<file path="config.mk">
export PLATFORM = ihp-sg13g2
export DESIGN_NAME = vaelix_auth_initiator_flat
export DESIGN_NICKNAME = d
export VERILOG_FILES = /design/src/rtl/vaelix_auth_initiator_if.sv /design/src/rtl/vaelix_auth_initiator.sv /design/src/flat_wrapper.sv
export SDC_FILE = /design/constraint.sdc
export NUM_CORES = 1
export LEC_CHECK = 0
export BUFFER_PORTS_ARGS = -buffer_cell sg13g2_buf_2
export CAP_MARGIN = 20
export CORE_MARGIN = 30
export CORE_UTILIZATION = 49
export CTS_BUF_LIST = sg13g2_buf_16
export CTS_CLUSTER_DIAMETER = 150
export DETAILED_ROUTE_END_ITERATION = 10
export PLACE_DENSITY = 0.76
export REMOVE_ABC_BUFFERS = 1
export SLEW_MARGIN = 15
export SYNTH_ARGS = -nofsm -noshare
export SYNTH_HDL_FRONTEND = slang
export SYNTH_SLANG_ARGS = --single-unit
</file>
<file path="constraint.sdc">
create_clock -name clk -period 1.6 [get_ports clk]
set_clock_uncertainty 0.05 [all_clocks]
set_input_delay 0.16 -clock clk [delete_from_list [all_inputs] [get_ports clk]]
set_output_delay 0.16 -clock clk [all_outputs]
set_load 0.03 [all_outputs]
</file>
<file path="src/rtl/vaelix_auth_initiator_if.sv">
// rtl/vaelix_auth_initiator_if.sv - signal bundle between the auth initiator and the harness/lock
//
// Signals:
//   start       launch request from the host sequencer
//   dut_uo_out  lock uo_out observed by the initiator
//   dut_rst_n   lock rst_n driven by the initiator
//   dut_ui_in   lock ui_in driven by the initiator
//   busy        sequence in progress
//   done        one-cycle pulse on PASS/FAIL entry
//   pass, fail  sticky result flags
//   retry_cnt   retries consumed in the current/last run
//   violation   sticky spurious-VERIFIED flag
// Modports: master = initiator view, slave = harness/sequencer view.
interface vaelix_auth_initiator_if;
  logic       start;
  logic [7:0] dut_uo_out;
  logic       dut_rst_n;
  logic [7:0] dut_ui_in;
  logic       busy;
  logic       done;
  logic       pass;
  logic       fail;
  logic [3:0] retry_cnt;
  logic       violation;

  modport master (
    input  start, dut_uo_out,
    output dut_rst_n, dut_ui_in, busy, done, pass, fail, retry_cnt, violation
  );

  modport slave (
    output start, dut_uo_out,
    input  dut_rst_n, dut_ui_in, busy, done, pass, fail, retry_cnt, violation
  );
endinterface

</file>
<file path="src/rtl/vaelix_auth_initiator.sv">
// rtl/vaelix_auth_initiator.sv - Sentinel authorization handshake initiator with bounded retries
//
// Ports:
//   clk    single rising-edge clock
//   rst_n  synchronous active-low reset
//   bus    vaelix_auth_initiator_if.master (start/dut_uo_out in; lock drive and status out)
// Optional feature: define SENTINEL_SPURIOUS_CHK_EN to enable the spurious-VERIFIED checker
// that drives bus.violation; otherwise violation is tied low.
module vaelix_auth_initiator #(
  parameter int         RST_HOLD      = 5,
  parameter logic [7:0] KEY           = 8'hB6,
  parameter logic [7:0] VERIFIED_CODE = 8'hC1,
  parameter int         TIMEOUT       = 15,
  parameter int         MAX_RETRY     = 3
) (
  input logic                     clk,
  input logic                     rst_n,
  vaelix_auth_initiator_if.master bus
);

  localparam logic [2:0] S_IDLE = 3'd0;
  localparam logic [2:0] S_HOLD = 3'd1;
  localparam logic [2:0] S_REL  = 3'd2;
  localparam logic [2:0] S_KEY  = 3'd3;
  localparam logic [2:0] S_WAIT = 3'd4;
  localparam logic [2:0] S_PASS = 3'd5;
  localparam logic [2:0] S_FAIL = 3'd6;

  localparam logic [7:0] HOLD_LAST = 8'(RST_HOLD);
  localparam logic [7:0] WAIT_LAST = 8'(TIMEOUT);
  localparam logic [3:0] RETRY_MAX = 4'(MAX_RETRY);

  logic [2:0] state_q, state_d;
  logic [7:0] cnt_q, cnt_d;
  logic [3:0] retry_q, retry_d;
  logic       launch;

  logic       dut_rst_n_q, dut_rst_n_d;
  logic [7:0] dut_ui_in_q, dut_ui_in_d;
  logic       busy_q, busy_d;
  logic       done_q, done_d;
  logic       pass_q, pass_d;
  logic       fail_q, fail_d;

  logic       match;
  assign match = (bus.dut_uo_out == VERIFIED_CODE);

  always_comb begin
    state_d = state_q;
    cnt_d   = cnt_q;
    retry_d = retry_q;
    launch  = 1'b0;
    case (state_q)
      S_IDLE, S_PASS, S_FAIL: begin
        if (bus.start) begin
          state_d = S_HOLD;
          cnt_d   = 8'd1;
          retry_d = 4'd0;
          launch  = 1'b1;
        end
      end
      S_HOLD: begin
        if (cnt_q == HOLD_LAST) state_d = S_REL;
        else                    cnt_d   = cnt_q + 8'd1;
      end
      S_REL: state_d = S_KEY;
      S_KEY: begin
        state_d = S_WAIT;
        cnt_d   = 8'd1;
      end
      S_WAIT: begin
        // A match on the final timeout cycle still counts as a pass.
        if (match) begin
          state_d = S_PASS;
        end else if (cnt_q == WAIT_LAST) begin
          if (retry_q == RETRY_MAX) begin
            state_d = S_FAIL;
          end else begin
            retry_d = retry_q + 4'd1;
            state_d = S_HOLD;
            cnt_d   = 8'd1;
          end
        end else begin
          cnt_d = cnt_q + 8'd1;
        end
      end
      default: state_d = S_IDLE;
    endcase
  end

  // Outputs are decoded from the next state so they line up with the state register.
  always_comb begin
    dut_rst_n_d = (state_d != S_HOLD);
    dut_ui_in_d = (state_d == S_KEY || state_d == S_WAIT) ? KEY : 8'h00;
    busy_d      = (state_d == S_HOLD) || (state_d == S_REL) ||
                  (state_d == S_KEY)  || (state_d == S_WAIT);
    done_d      = (state_q == S_WAIT) && (state_d == S_PASS || state_d == S_FAIL);
    pass_d      = pass_q;
    fail_d      = fail_q;
    if (launch) begin
      pass_d = 1'b0;
      fail_d = 1'b0;
    end else if (state_q == S_WAIT) begin
      if (state_d == S_PASS) pass_d = 1'b1;
      if (state_d == S_FAIL) fail_d = 1'b1;
    end
  end

  always_ff @(posedge clk) begin
    if (!rst_n) begin
      state_q     <= S_IDLE;
      cnt_q       <= 8'd0;
      retry_q     <= 4'd0;
      dut_rst_n_q <= 1'b0;
      dut_ui_in_q <= 8'h00;
      busy_q      <= 1'b0;
      done_q      <= 1'b0;
      pass_q      <= 1'b0;
      fail_q      <= 1'b0;
    end else begin
      state_q     <= state_d;
      cnt_q       <= cnt_d;
      retry_q     <= retry_d;
      dut_rst_n_q <= dut_rst_n_d;
      dut_ui_in_q <= dut_ui_in_d;
      busy_q      <= busy_d;
      done_q      <= done_d;
      pass_q      <= pass_d;
      fail_q      <= fail_d;
    end
  end

  assign bus.dut_rst_n = dut_rst_n_q;
  assign bus.dut_ui_in = dut_ui_in_q;
  assign bus.busy      = busy_q;
  assign bus.done      = done_q;
  assign bus.pass      = pass_q;
  assign bus.fail      = fail_q;
  assign bus.retry_cnt = retry_q;

`ifdef SENTINEL_SPURIOUS_CHK_EN
  // The lock's uo_out reflects what it saw one cycle earlier, so VERIFIED is only
  // legitimate when the previous cycle had the lock out of reset with the key applied.
  logic       prev_rst_n_q;
  logic [7:0] prev_ui_in_q;
  logic       violation_q;
  logic       spurious;

  assign spurious = prev_rst_n_q && match && (prev_ui_in_q != KEY);

  always_ff @(posedge clk) begin
    if (!rst_n) begin
      prev_rst_n_q <= 1'b0;
      prev_ui_in_q <= 8'h00;
      violation_q  <= 1'b0;
    end else begin
      prev_rst_n_q <= dut_rst_n_q;
      prev_ui_in_q <= dut_ui_in_q;
      if (spurious)    violation_q <= 1'b1;
      else if (launch) violation_q <= 1'b0;
    end
  end

  assign bus.violation = violation_q;
`else
  assign bus.violation = 1'b0;
`endif

endmodule

</file>
<file path="src/flat_wrapper.sv">
// flat-port wrapper written by rule: the top's interface ports become plain ports
module vaelix_auth_initiator_flat 
#(
  parameter int         RST_HOLD      = 5,
  parameter logic [7:0] KEY           = 8'hB6,
  parameter logic [7:0] VERIFIED_CODE = 8'hC1,
  parameter int         TIMEOUT       = 15,
  parameter int         MAX_RETRY     = 3
)
  (clk, rst_n, bus_start, bus_dut_uo_out, bus_dut_rst_n, bus_dut_ui_in, bus_busy, bus_done, bus_pass, bus_fail, bus_retry_cnt, bus_violation);
  vaelix_auth_initiator_if bus_i ();
  input logic clk;
  input logic rst_n;
  input wire logic [$bits(bus_i.start)-1:0] bus_start;
  input wire logic [$bits(bus_i.dut_uo_out)-1:0] bus_dut_uo_out;
  output wire logic [$bits(bus_i.dut_rst_n)-1:0] bus_dut_rst_n;
  output wire logic [$bits(bus_i.dut_ui_in)-1:0] bus_dut_ui_in;
  output wire logic [$bits(bus_i.busy)-1:0] bus_busy;
  output wire logic [$bits(bus_i.done)-1:0] bus_done;
  output wire logic [$bits(bus_i.pass)-1:0] bus_pass;
  output wire logic [$bits(bus_i.fail)-1:0] bus_fail;
  output wire logic [$bits(bus_i.retry_cnt)-1:0] bus_retry_cnt;
  output wire logic [$bits(bus_i.violation)-1:0] bus_violation;
  assign bus_i.start = bus_start;
  assign bus_i.dut_uo_out = bus_dut_uo_out;
  assign bus_dut_rst_n = bus_i.dut_rst_n;
  assign bus_dut_ui_in = bus_i.dut_ui_in;
  assign bus_busy = bus_i.busy;
  assign bus_done = bus_i.done;
  assign bus_pass = bus_i.pass;
  assign bus_fail = bus_i.fail;
  assign bus_retry_cnt = bus_i.retry_cnt;
  assign bus_violation = bus_i.violation;
  vaelix_auth_initiator #(.RST_HOLD(RST_HOLD), .KEY(KEY), .VERIFIED_CODE(VERIFIED_CODE), .TIMEOUT(TIMEOUT), .MAX_RETRY(MAX_RETRY)) u_core (.clk(clk), .rst_n(rst_n), .bus(bus_i));
endmodule
</file>
==> out/results.tsv, run 1 <==
metric	value	unit
status	complete, no violations	
final critical-path share of the clock period	90.9	%
CTS H-tree lvls	2	
wire length on Metal4	219	µm
Worst path depth	6	
area of the multi-input gates	1480	µm²
Crit. End Element	register	
via/cell ratio	5.87	
Syn Inst Count	200	
pre-CTS WS	0.221	ns
hpwl dp	4.35	mm
Reg clk slew, reported paths	0.02	ns
wire per inst	22.5	µm
Seq/Total Area, Yosys	36.7	%
crit start category	register	
worst hold path class	reg2reg	
Mean Syn Cell Area	14.0	µm²
area of the mapped netlist	2800	µm²
CTS tree	done	
clk sinks	21	
io pins	29	
CP max FO	6	
fill count	295	
placed cell areas	3110	µm²
NumNets Final	262	
Metal3 Use GR	6.27	%
Worst EP arrival	1.42	ns
# DRC	0	
max-cap violation count	0	
maximum clock path buffer count	2	
routed wire length	5.66	mm
gr busiest metal	Metal2	
CP peak stage delay	0.23	ns
Clk Latency, worst-skew pair	0.13	ns
DIE WIDTH	136	µm
min cycle time layout	1.45	ns
path depth of the worst reg2reg path	6	
Global Route Metal4 Usage	0.0757	%
achievable frequency	687	MHz
DRT antenna net count	0	
initial antenna violation count	0	
worst path cell trace	nor4_2, buf_1, and2_1, a21oi_1, nor4_1, mux2_1	
PwrDens	436	nW/µm²
synth unique cells	31	
ant diodes	0	
Port Buffers	24	
Root Buffer	buf_16	
Fin. Hold Viols	0	
WP buf/inv	1	
all-layer global routing usage	4.28	%
Synth Register Bits	21	
DR WL Metal3	2.29	mm
first-pass GRT wire length	8.61	mm
final setup fails	0	
number of well taps	0	
Final Max Tran Viols	0	
Slew headroom	87.0	%
Initial Util	52.1	%
Crit path max-delay family	simple AND/OR/NAND/NOR gates	
1st-pass router iterations	4	
final core utilization	62.4	%
initial detailed-routing violation count	76	
total of warnings raised by yosys	1	
GR Overflow Total	0	
Layout Area Growth over Synthesis	19.8	%
WHS Path Cells	2	
max-fanout violation count	0	
num rows	19	
Final Hold Slack	0.240	ns
Num CTS Buffers	5	
number of global-route vias before repair	1434	
DR vias	1478	
slowest CP cell	dfrbpq_1	
RSZ-0062 raised after global routing	false	
Metal2 Wirelength	3.15	mm
CTS Hold Bufs	0	
die area	18400	µm²
routability cong.	0.510	
static leakage	0.142	µW
Sequential Area	1030	µm²
share of cells above drive strength 1	15.5	%
Reg2Reg Setup Slack	0.15	ns
Chip Height	136	µm
final instance area	3350	µm²
Worst EP required	1.57	ns
number of gates resized after CTS	0	
post-CTS setup buffers	0	
IR drop worst, VDD	4320	µV
largest net degree at the start of global routing	9	
Least-Margin Pin Slew	0.326	ns
setup TNS	0	ns
crit path kind	reg2reg	
Metal2 Use GR	11.4	%
core area	5380	µm²
ys flop type	dfrbpq_1	
Final WS setup	0.145	ns
==> worst paths after layout <==
kind	endpoint	from
min reg2reg	u_core.bus.fail	u_core.bus.fail
min	u_core.bus.fail	u_core.bus.fail
max	u_core.bus.retry_cnt[3]	u_core.cnt_q[4]
max reg2reg	u_core.bus.retry_cnt[3]	u_core.cnt_q[4]
==> synth_stat cells (3+ instances only) <==
master | number | share of area, %
a21o_1 | 7 | 3.2
a21oi_1 | 14 | 4.5
a221oi_1 | 5 | 2.6
and2_1 | 7 | 2.3
and4_1 | 6 | 3.1
buf_1 | 14 | 3.6
dfrbpq_1 | 21 | 37
inv_1 | 17 | 3.3
mux2_1 | 4 | 2.6
nand2_1 | 13 | 3.4
nand2b_1 | 6 | 1.9
nand3_1 | 4 | 1.3
nand3b_1 | 4 | 1.8
nand4_1 | 7 | 2.7
nor2_1 | 17 | 4.4
nor2b_1 | 9 | 2.9
nor3_1 | 11 | 3.6
o21ai_1 | 11 | 3.6
or4_1 | 3 | 1.6
or4_2 | 6 | 3.5
==> worst register-to-register path: stages, from the launching register on <==
cell      delay [ns]
dfrbpq_1        0.23
nor4_2          0.19
buf_1           0.16
and2_1          0.16
a21oi_1         0.16
nor4_1          0.19
mux2_1          0.20
==> layer usage <==
layer	vias to the layer above	share of wire (%)
Metal2	649	56
Metal4	0	3.9
Metal5	-	0
Metal3	40	40
Metal1	789	-
==> placed cells by master, fill, tap and decap left out <==
| cell | n |
|---|---|
| buf_1 | 13 |
| nand4_1 | 7 |
| nor4_2 | 1 |
| nand3_1 | 4 |
| a221oi_1 | 5 |
| mux2_1 | 4 |
| tielo | 4 |
| buf_16 | 5 |
| a21oi_1 | 14 |
| a21oi_2 | 1 |
| or4_2 | 6 |
| buf_2 | 26 |
| tiehi | 21 |
| a21o_1 | 7 |
| nor4_1 | 1 |
| inv_1 | 20 |
| nand2b_1 | 6 |
| dfrbpq_1 | 21 |
| nor3_1 | 11 |
| or4_1 | 3 |
| nand3b_1 | 4 |
| nand2_1 | 13 |
| nor2_1 | 17 |
| nor2b_1 | 9 |
| a22oi_1 | 2 |
| xnor2_1 | 1 |
| and4_1 | 6 |
| o21ai_1 | 11 |
| and2_1 | 7 |
| and3_1 | 2 |
==> layout make-up <==
cell class	instances	area share (%)
Clock buffer	5	6.76
Clock inverter	3	0.487
Inverter	17	2.76
Multi-Input combinational cell	142	44.1
Sequential cell	21	30.7
Tie cell	25	5.41
Timing Repair Buffer	39	9.84
==> registers in the layout (all words and copies together) (netlist names) <==
register,flops
u_core.bus.done,1
u_core.bus.dut_ui_in,1
u_core.cnt_q,8
u_core.bus.dut_rst_n,1
u_core.state_q,3
u_core.bus.fail,1
u_core.bus.retry_cnt,4
u_core.bus.busy,1
u_core.bus.pass,1
==> where the power goes <==
part,internal [µW],total (µW),switching (µW)
combinational,42.4,109,66.7
sequential,723,728,4.95
clock,460,627,167
total,1230,1460,238
==> per-stage QoR <==
stage	power (µW)	cells
2_1_floorplan	803	205
3_3_place_gp	838	244
3_5_place_dp	839	244
4_1_cts	1470	252
5_1_grt	1500	252
6_report	1460	252
==> kinds of logic (layout without fill, tap and decap cells) <==
logic type,Yosys count,in the layout,synth area share [%]
xor gates and xnor gates,1,1,0.518
buffers and inverters,35,64,9.92
muxes,4,4,2.59
DFF,21,21,36.7
AOI/OAI and AO/OA,40,40,15.2
and+or+nand+nor,97,97,34.5
other,2,25,0.518
Note: power is estimated with default switching activity, not from simulation.
==> inputs of run 2 (changes only) <==
==> constraint.sdc (replaced) <==
create_clock -name clk -period 1.7 [get_ports clk]
set_clock_uncertainty 0.05 [all_clocks]
set_input_delay 0.17 -clock clk [delete_from_list [all_inputs] [get_ports clk]]
set_output_delay 0.17 -clock clk [all_outputs]
set_load 0.03 [all_outputs]
==> out/results.tsv, run 2 (same netlist as run 1, synthesis figures left out) <==
metric	value	unit
die area	18400	µm²
DRT antenna net count	0	
WP buf/inv	1	
initial antenna violation count	0	
Final Max Tran Viols	0	
Reg clk slew, reported paths	0.02	ns
area of the multi-input gates	1480	µm²
commonest non-fill, non-tap cell in the layout	buf_2	
number of well taps	0	
routability cong.	0.501	
largest net degree at the start of global routing	9	
final setup fails	0	
core area	5380	µm²
final critical-path share of the clock period	84.6	%
Crit path max-delay family	simple AND/OR/NAND/NOR gates	
placed cells	246	
min cycle time layout	1.44	ns
CTS Hold Bufs	0	
worst hold path class	in2reg	
share of cells above drive strength 1	15.0	%
ant diodes	0	
clk sinks	21	
# DRC	0	
hpwl dp	4.30	mm
Reg with most FFs	u_core.cnt_q	
slowest CP cell	and4_1	
pre-CTS WS	0.287	ns
number of global-route vias before repair	1478	
CTS H-tree lvls	2	
routed wire length	5.52	mm
wire per inst	21.7	µm
NumNets Final	264	
gr busiest metal	Metal2	
final instance area	3370	µm²
max-cap violation count	0	
fin cells	254	
Worst EP required	1.67	ns
Layout Area Growth over Synthesis	20.3	%
max reg flops	8	
Chip Height	136	µm
maximum clock path buffer count	2	
Port Buffers	24	
PwrDens	413	nW/µm²
Final WS setup	0.262	ns
Least-Margin Pin Slew	0.255	ns
Initial Util	52.1	%
Metal2 Use GR	11.2	%
placed cell areas	3120	µm²
post-CTS setup buffers	0	
max-fanout violation count	0	
Worst EP arrival	1.40	ns
static leakage	0.139	µW
worst path cell trace	and4_1, nand4_1, a21oi_2, buf_1, or4_1, and3_1	
most frequent cells in the layout	buf_2, dfrbpq_1, tiehi, inv_1, nor2_1	
CP max FO	8	
all-layer global routing usage	4.25	%
num rows	19	
crit start category	register	
CTS tree	done	
status	complete, no violations	
initial detailed-routing violation count	72	
via/cell ratio	5.78	
Sequential Area	1030	µm²
DR vias	1468	
Slew headroom	89.8	%
achievable frequency	695	MHz
first-pass GRT wire length	8.60	mm
setup TNS	0	ns
io pins	29	
DIE WIDTH	136	µm
IR drop worst, VDD	3870	µV
GR Overflow Total	0	
Root Buffer	buf_16	
crit path kind	reg2reg	
Crit. End Element	register	
RSZ-0062 raised after global routing	false	
number of gates resized after CTS	0	
1st-pass router iterations	4	
Global Route Metal4 Usage	0	%
Num CTS Buffers	5	
CP peak stage delay	0.31	ns
Clk Latency, worst-skew pair	0.14	ns
fill count	302	
Final Hold Slack	0.192	ns
Metal3 Use GR	6.31	%
Fin. Hold Viols	0	
-- run 2: cell count changes in the layout (fill, tap and decap cells not counted), sizes merged --
cell | before | now
buf | 44 | 46
-- run 2: final cells by class --
type / count / area share [%]
inverter: 17 / 2.75
multi-input combinational: 142 / 43.9
tie: 25 / 5.39
sequential: 21 / 30.5
timing repair buffer: 41 / 10.2
clock buffer: 5 / 6.73
clock inverter: 3 / 0.485
-- run 2: per-stage QoR --
step / total power, µW / utilization [%]
4_1_cts: 1400 / 62.6
2_1_floorplan: 755 / -
5_1_grt: 1430 / 62.6
3_3_place_gp: 790 / 58.1
3_5_place_dp: 790 / 58.1
6_report: 1390 / 62.6
-- run 2: worst paths after layout --
kind | startpoint | endpoint | slack (ns) | cells past startpoint
setup / recovery | u_core.cnt_q[3] | u_core.cnt_q[0] | 0.26 | 6
hold / removal | rst_n | u_core.cnt_q[2] | 0.19 | 3
setup reg to reg | u_core.cnt_q[3] | u_core.cnt_q[0] | 0.26 | 6
hold reg to reg | u_core.bus.pass | u_core.bus.pass | 0.24 | 2
-- run 2: worst reg2reg max path: cells and delay by family, from the launching register on --
kind	cells	stage delay, ns
buffers and inverters	1	0.16
flip-flops	1	0.23
AO/OA/AOI/OAI	1	0.17
AND/OR/NAND/NOR	4	0.72
-- run 2: per-layer routing --
layer,up-vias,routed length [µm]
Metal1,795,-
Metal5,-,0
Metal4,0,94
Metal2,653,3170
Metal3,20,2260
-- run 2: where the power goes --
part	internal (µW)	total, µW	switching [µW]
registers	681	684	3.80
logic	40.3	104	63.5
clock network	433	602	169
==> inputs of run 3 (changes only) <==
--- a/config.mk
+++ b/config.mk
@@ -12,7 +12,7 @@
 export CTS_BUF_LIST = sg13g2_buf_16
 export CTS_CLUSTER_DIAMETER = 150
 export DETAILED_ROUTE_END_ITERATION = 10
-export PLACE_DENSITY = 0.76
+export PLACE_DENSITY = 0.79
 export REMOVE_ABC_BUFFERS = 1
 export SLEW_MARGIN = 15
 export SYNTH_ARGS = -nofsm -noshare
==> constraint.sdc (replaced) <==
create_clock -name clk -period 1.2 [get_ports clk]
set_clock_uncertainty 0.05 [all_clocks]
set_input_delay 0.12 -clock clk [delete_from_list [all_inputs] [get_ports clk]]
set_output_delay 0.12 -clock clk [all_outputs]
set_load 0.03 [all_outputs]
==> out/results.tsv, run 3 (same netlist as run 1, synthesis figures left out) <==
metric	value	unit
status	finished, violations left	
violations in the final reports	setup timing	
largest net degree at the start of global routing	9	
final instance area	3990	µm²
ant diodes	0	
fill count	232	
share of cells above drive strength 1	27.4	%
io pins	29	
Final Max Tran Viols	0	
final setup fails	17	
Worst EP arrival	1.29	ns
static leakage	0.118	µW
Least-Margin Pin Slew	0.266	ns
Chip Height	136	µm
Final Power	2010	µW
RSZ-0062 raised after global routing	true	
NumNets Final	317	
placed cells	284	
Crit. End Element	register	
most frequent cells in the layout	buf_1, buf_2, tiehi, inv_1, nor2_1	
maximum clock path buffer count	2	
DR vias	1754	
Final Hold Slack	0.152	ns
wire per inst	22.3	µm
initial detailed-routing violation count	143	
Slew headroom	89.4	%
Root Buffer	buf_16	
Reg with most FFs	u_core.cnt_q	
Fin. Hold Viols	0	
Num CTS Buffers	5	
worst hold path class	in2reg	
# DRC	0	
crit path kind	reg2reg	
all-layer global routing usage	4.74	%
Layout Area Growth over Synthesis	42.5	%
1st-pass router iterations	4	
placed cell areas	3440	µm²
CTS tree	done	
via/cell ratio	5.71	
fin cells	307	
first-pass GRT wire length	9.76	mm
GR Overflow Total	0	
num rows	19	
PwrDens	505	nW/µm²
area of the multi-input gates	1580	µm²
commonest non-fill, non-tap cell in the layout	buf_1	
IR drop worst, VDD	3830	µV
clk sinks	21	
min cycle time layout	1.33	ns
CP max FO	5	
pre-CTS WS	-0.0705	ns
Final WS setup	-0.132	ns
routability cong.	0.496	
Port Buffers	24	
worst r2r src	u_core.cnt_q[7]	
routed wire length	6.84	mm
CTS H-tree lvls	2	
max-cap violation count	0	
Worst Hold Launch	rst_n	
number of well taps	0	
Sequential Area	1040	µm²
final critical-path share of the clock period	111	%
number of global-route vias before repair	1603	
hpwl dp	4.89	mm
max-fanout violation count	0	
launch point of the worst path	u_core.cnt_q[7]	
achievable frequency	751	MHz
Reg2Reg Setup Slack	-0.13	ns
DRT antenna net count	0	
Worst EP required	1.15	ns
crit start category	register	
initial antenna violation count	0	
Initial Util	52.1	%
DIE WIDTH	136	µm
Clk Latency, worst-skew pair	0.13	ns
die area	18400	µm²
core area	5380	µm²
Reg clk slew, reported paths	0.02	ns
max reg flops	8	
-- run 3: metal layers --
| metal | up-vias | track usage, % | wire length (µm) |
|---|---|---|---|
| Metal5 | - | 0 | 0 |
| Metal4 | 0 | 0.0252 | 389 |
| Metal3 | 75 | 6.64 | 2540 |
| Metal2 | 774 | 13.1 | 3910 |
| Metal1 | 905 | - | - |
-- run 3: power by group --
group	internal [µW]	total [µW]	switching, µW
sequential	967	975	7.15
combinational	85.7	195	109
clock	614	845	232
total	1670	2010	348
-- run 3: critical path, stage by stage, from the launching register on --
cell      delay (ns)
dfrbpq_2        0.18
nor4_2          0.18
buf_2           0.15
buf_1           0.09
buf_1           0.08
a21o_1          0.12
a221oi_1        0.07
nor3_1          0.16
o21ai_1         0.12
-- run 3: final cells by class --
type / instances / share of cell area (%)
clock buffer: 5 / 5.68
clock inverter: 3 / 0.409
inverter: 17 / 2.32
multi-input combinational: 142 / 39.7
sequential: 21 / 26.1
tie: 25 / 4.55
timing repair buffer: 94 / 21.2
-- run 3: per-stage QoR --
stage          setup TNS [ns]  utilization (%)
2_1_floorplan           -3.78                -
3_3_place_gp           -0.321             64.0
3_5_place_dp           -0.732             64.0
4_1_cts                -0.219             70.3
5_1_grt                 -1.95             74.2
6_report                -1.05             74.2
-- run 3: final timing paths --
kind | endpoint | cells after the start
hold / removal | u_core.bus.busy | 2
setup / recovery | u_core.cnt_q[4] | 8
setup reg to reg | u_core.cnt_q[4] | 8
hold reg to reg | u_core.bus.pass | 2
-- run 3: timing repair --
action	in CTS	in global routing
setup buffers	8	7
pin swaps	13	33
endpoints found under the setup margin	18	20
endpoints found under the hold margin	0	0
hold buffers	0	0
gates resized for setup	12	33
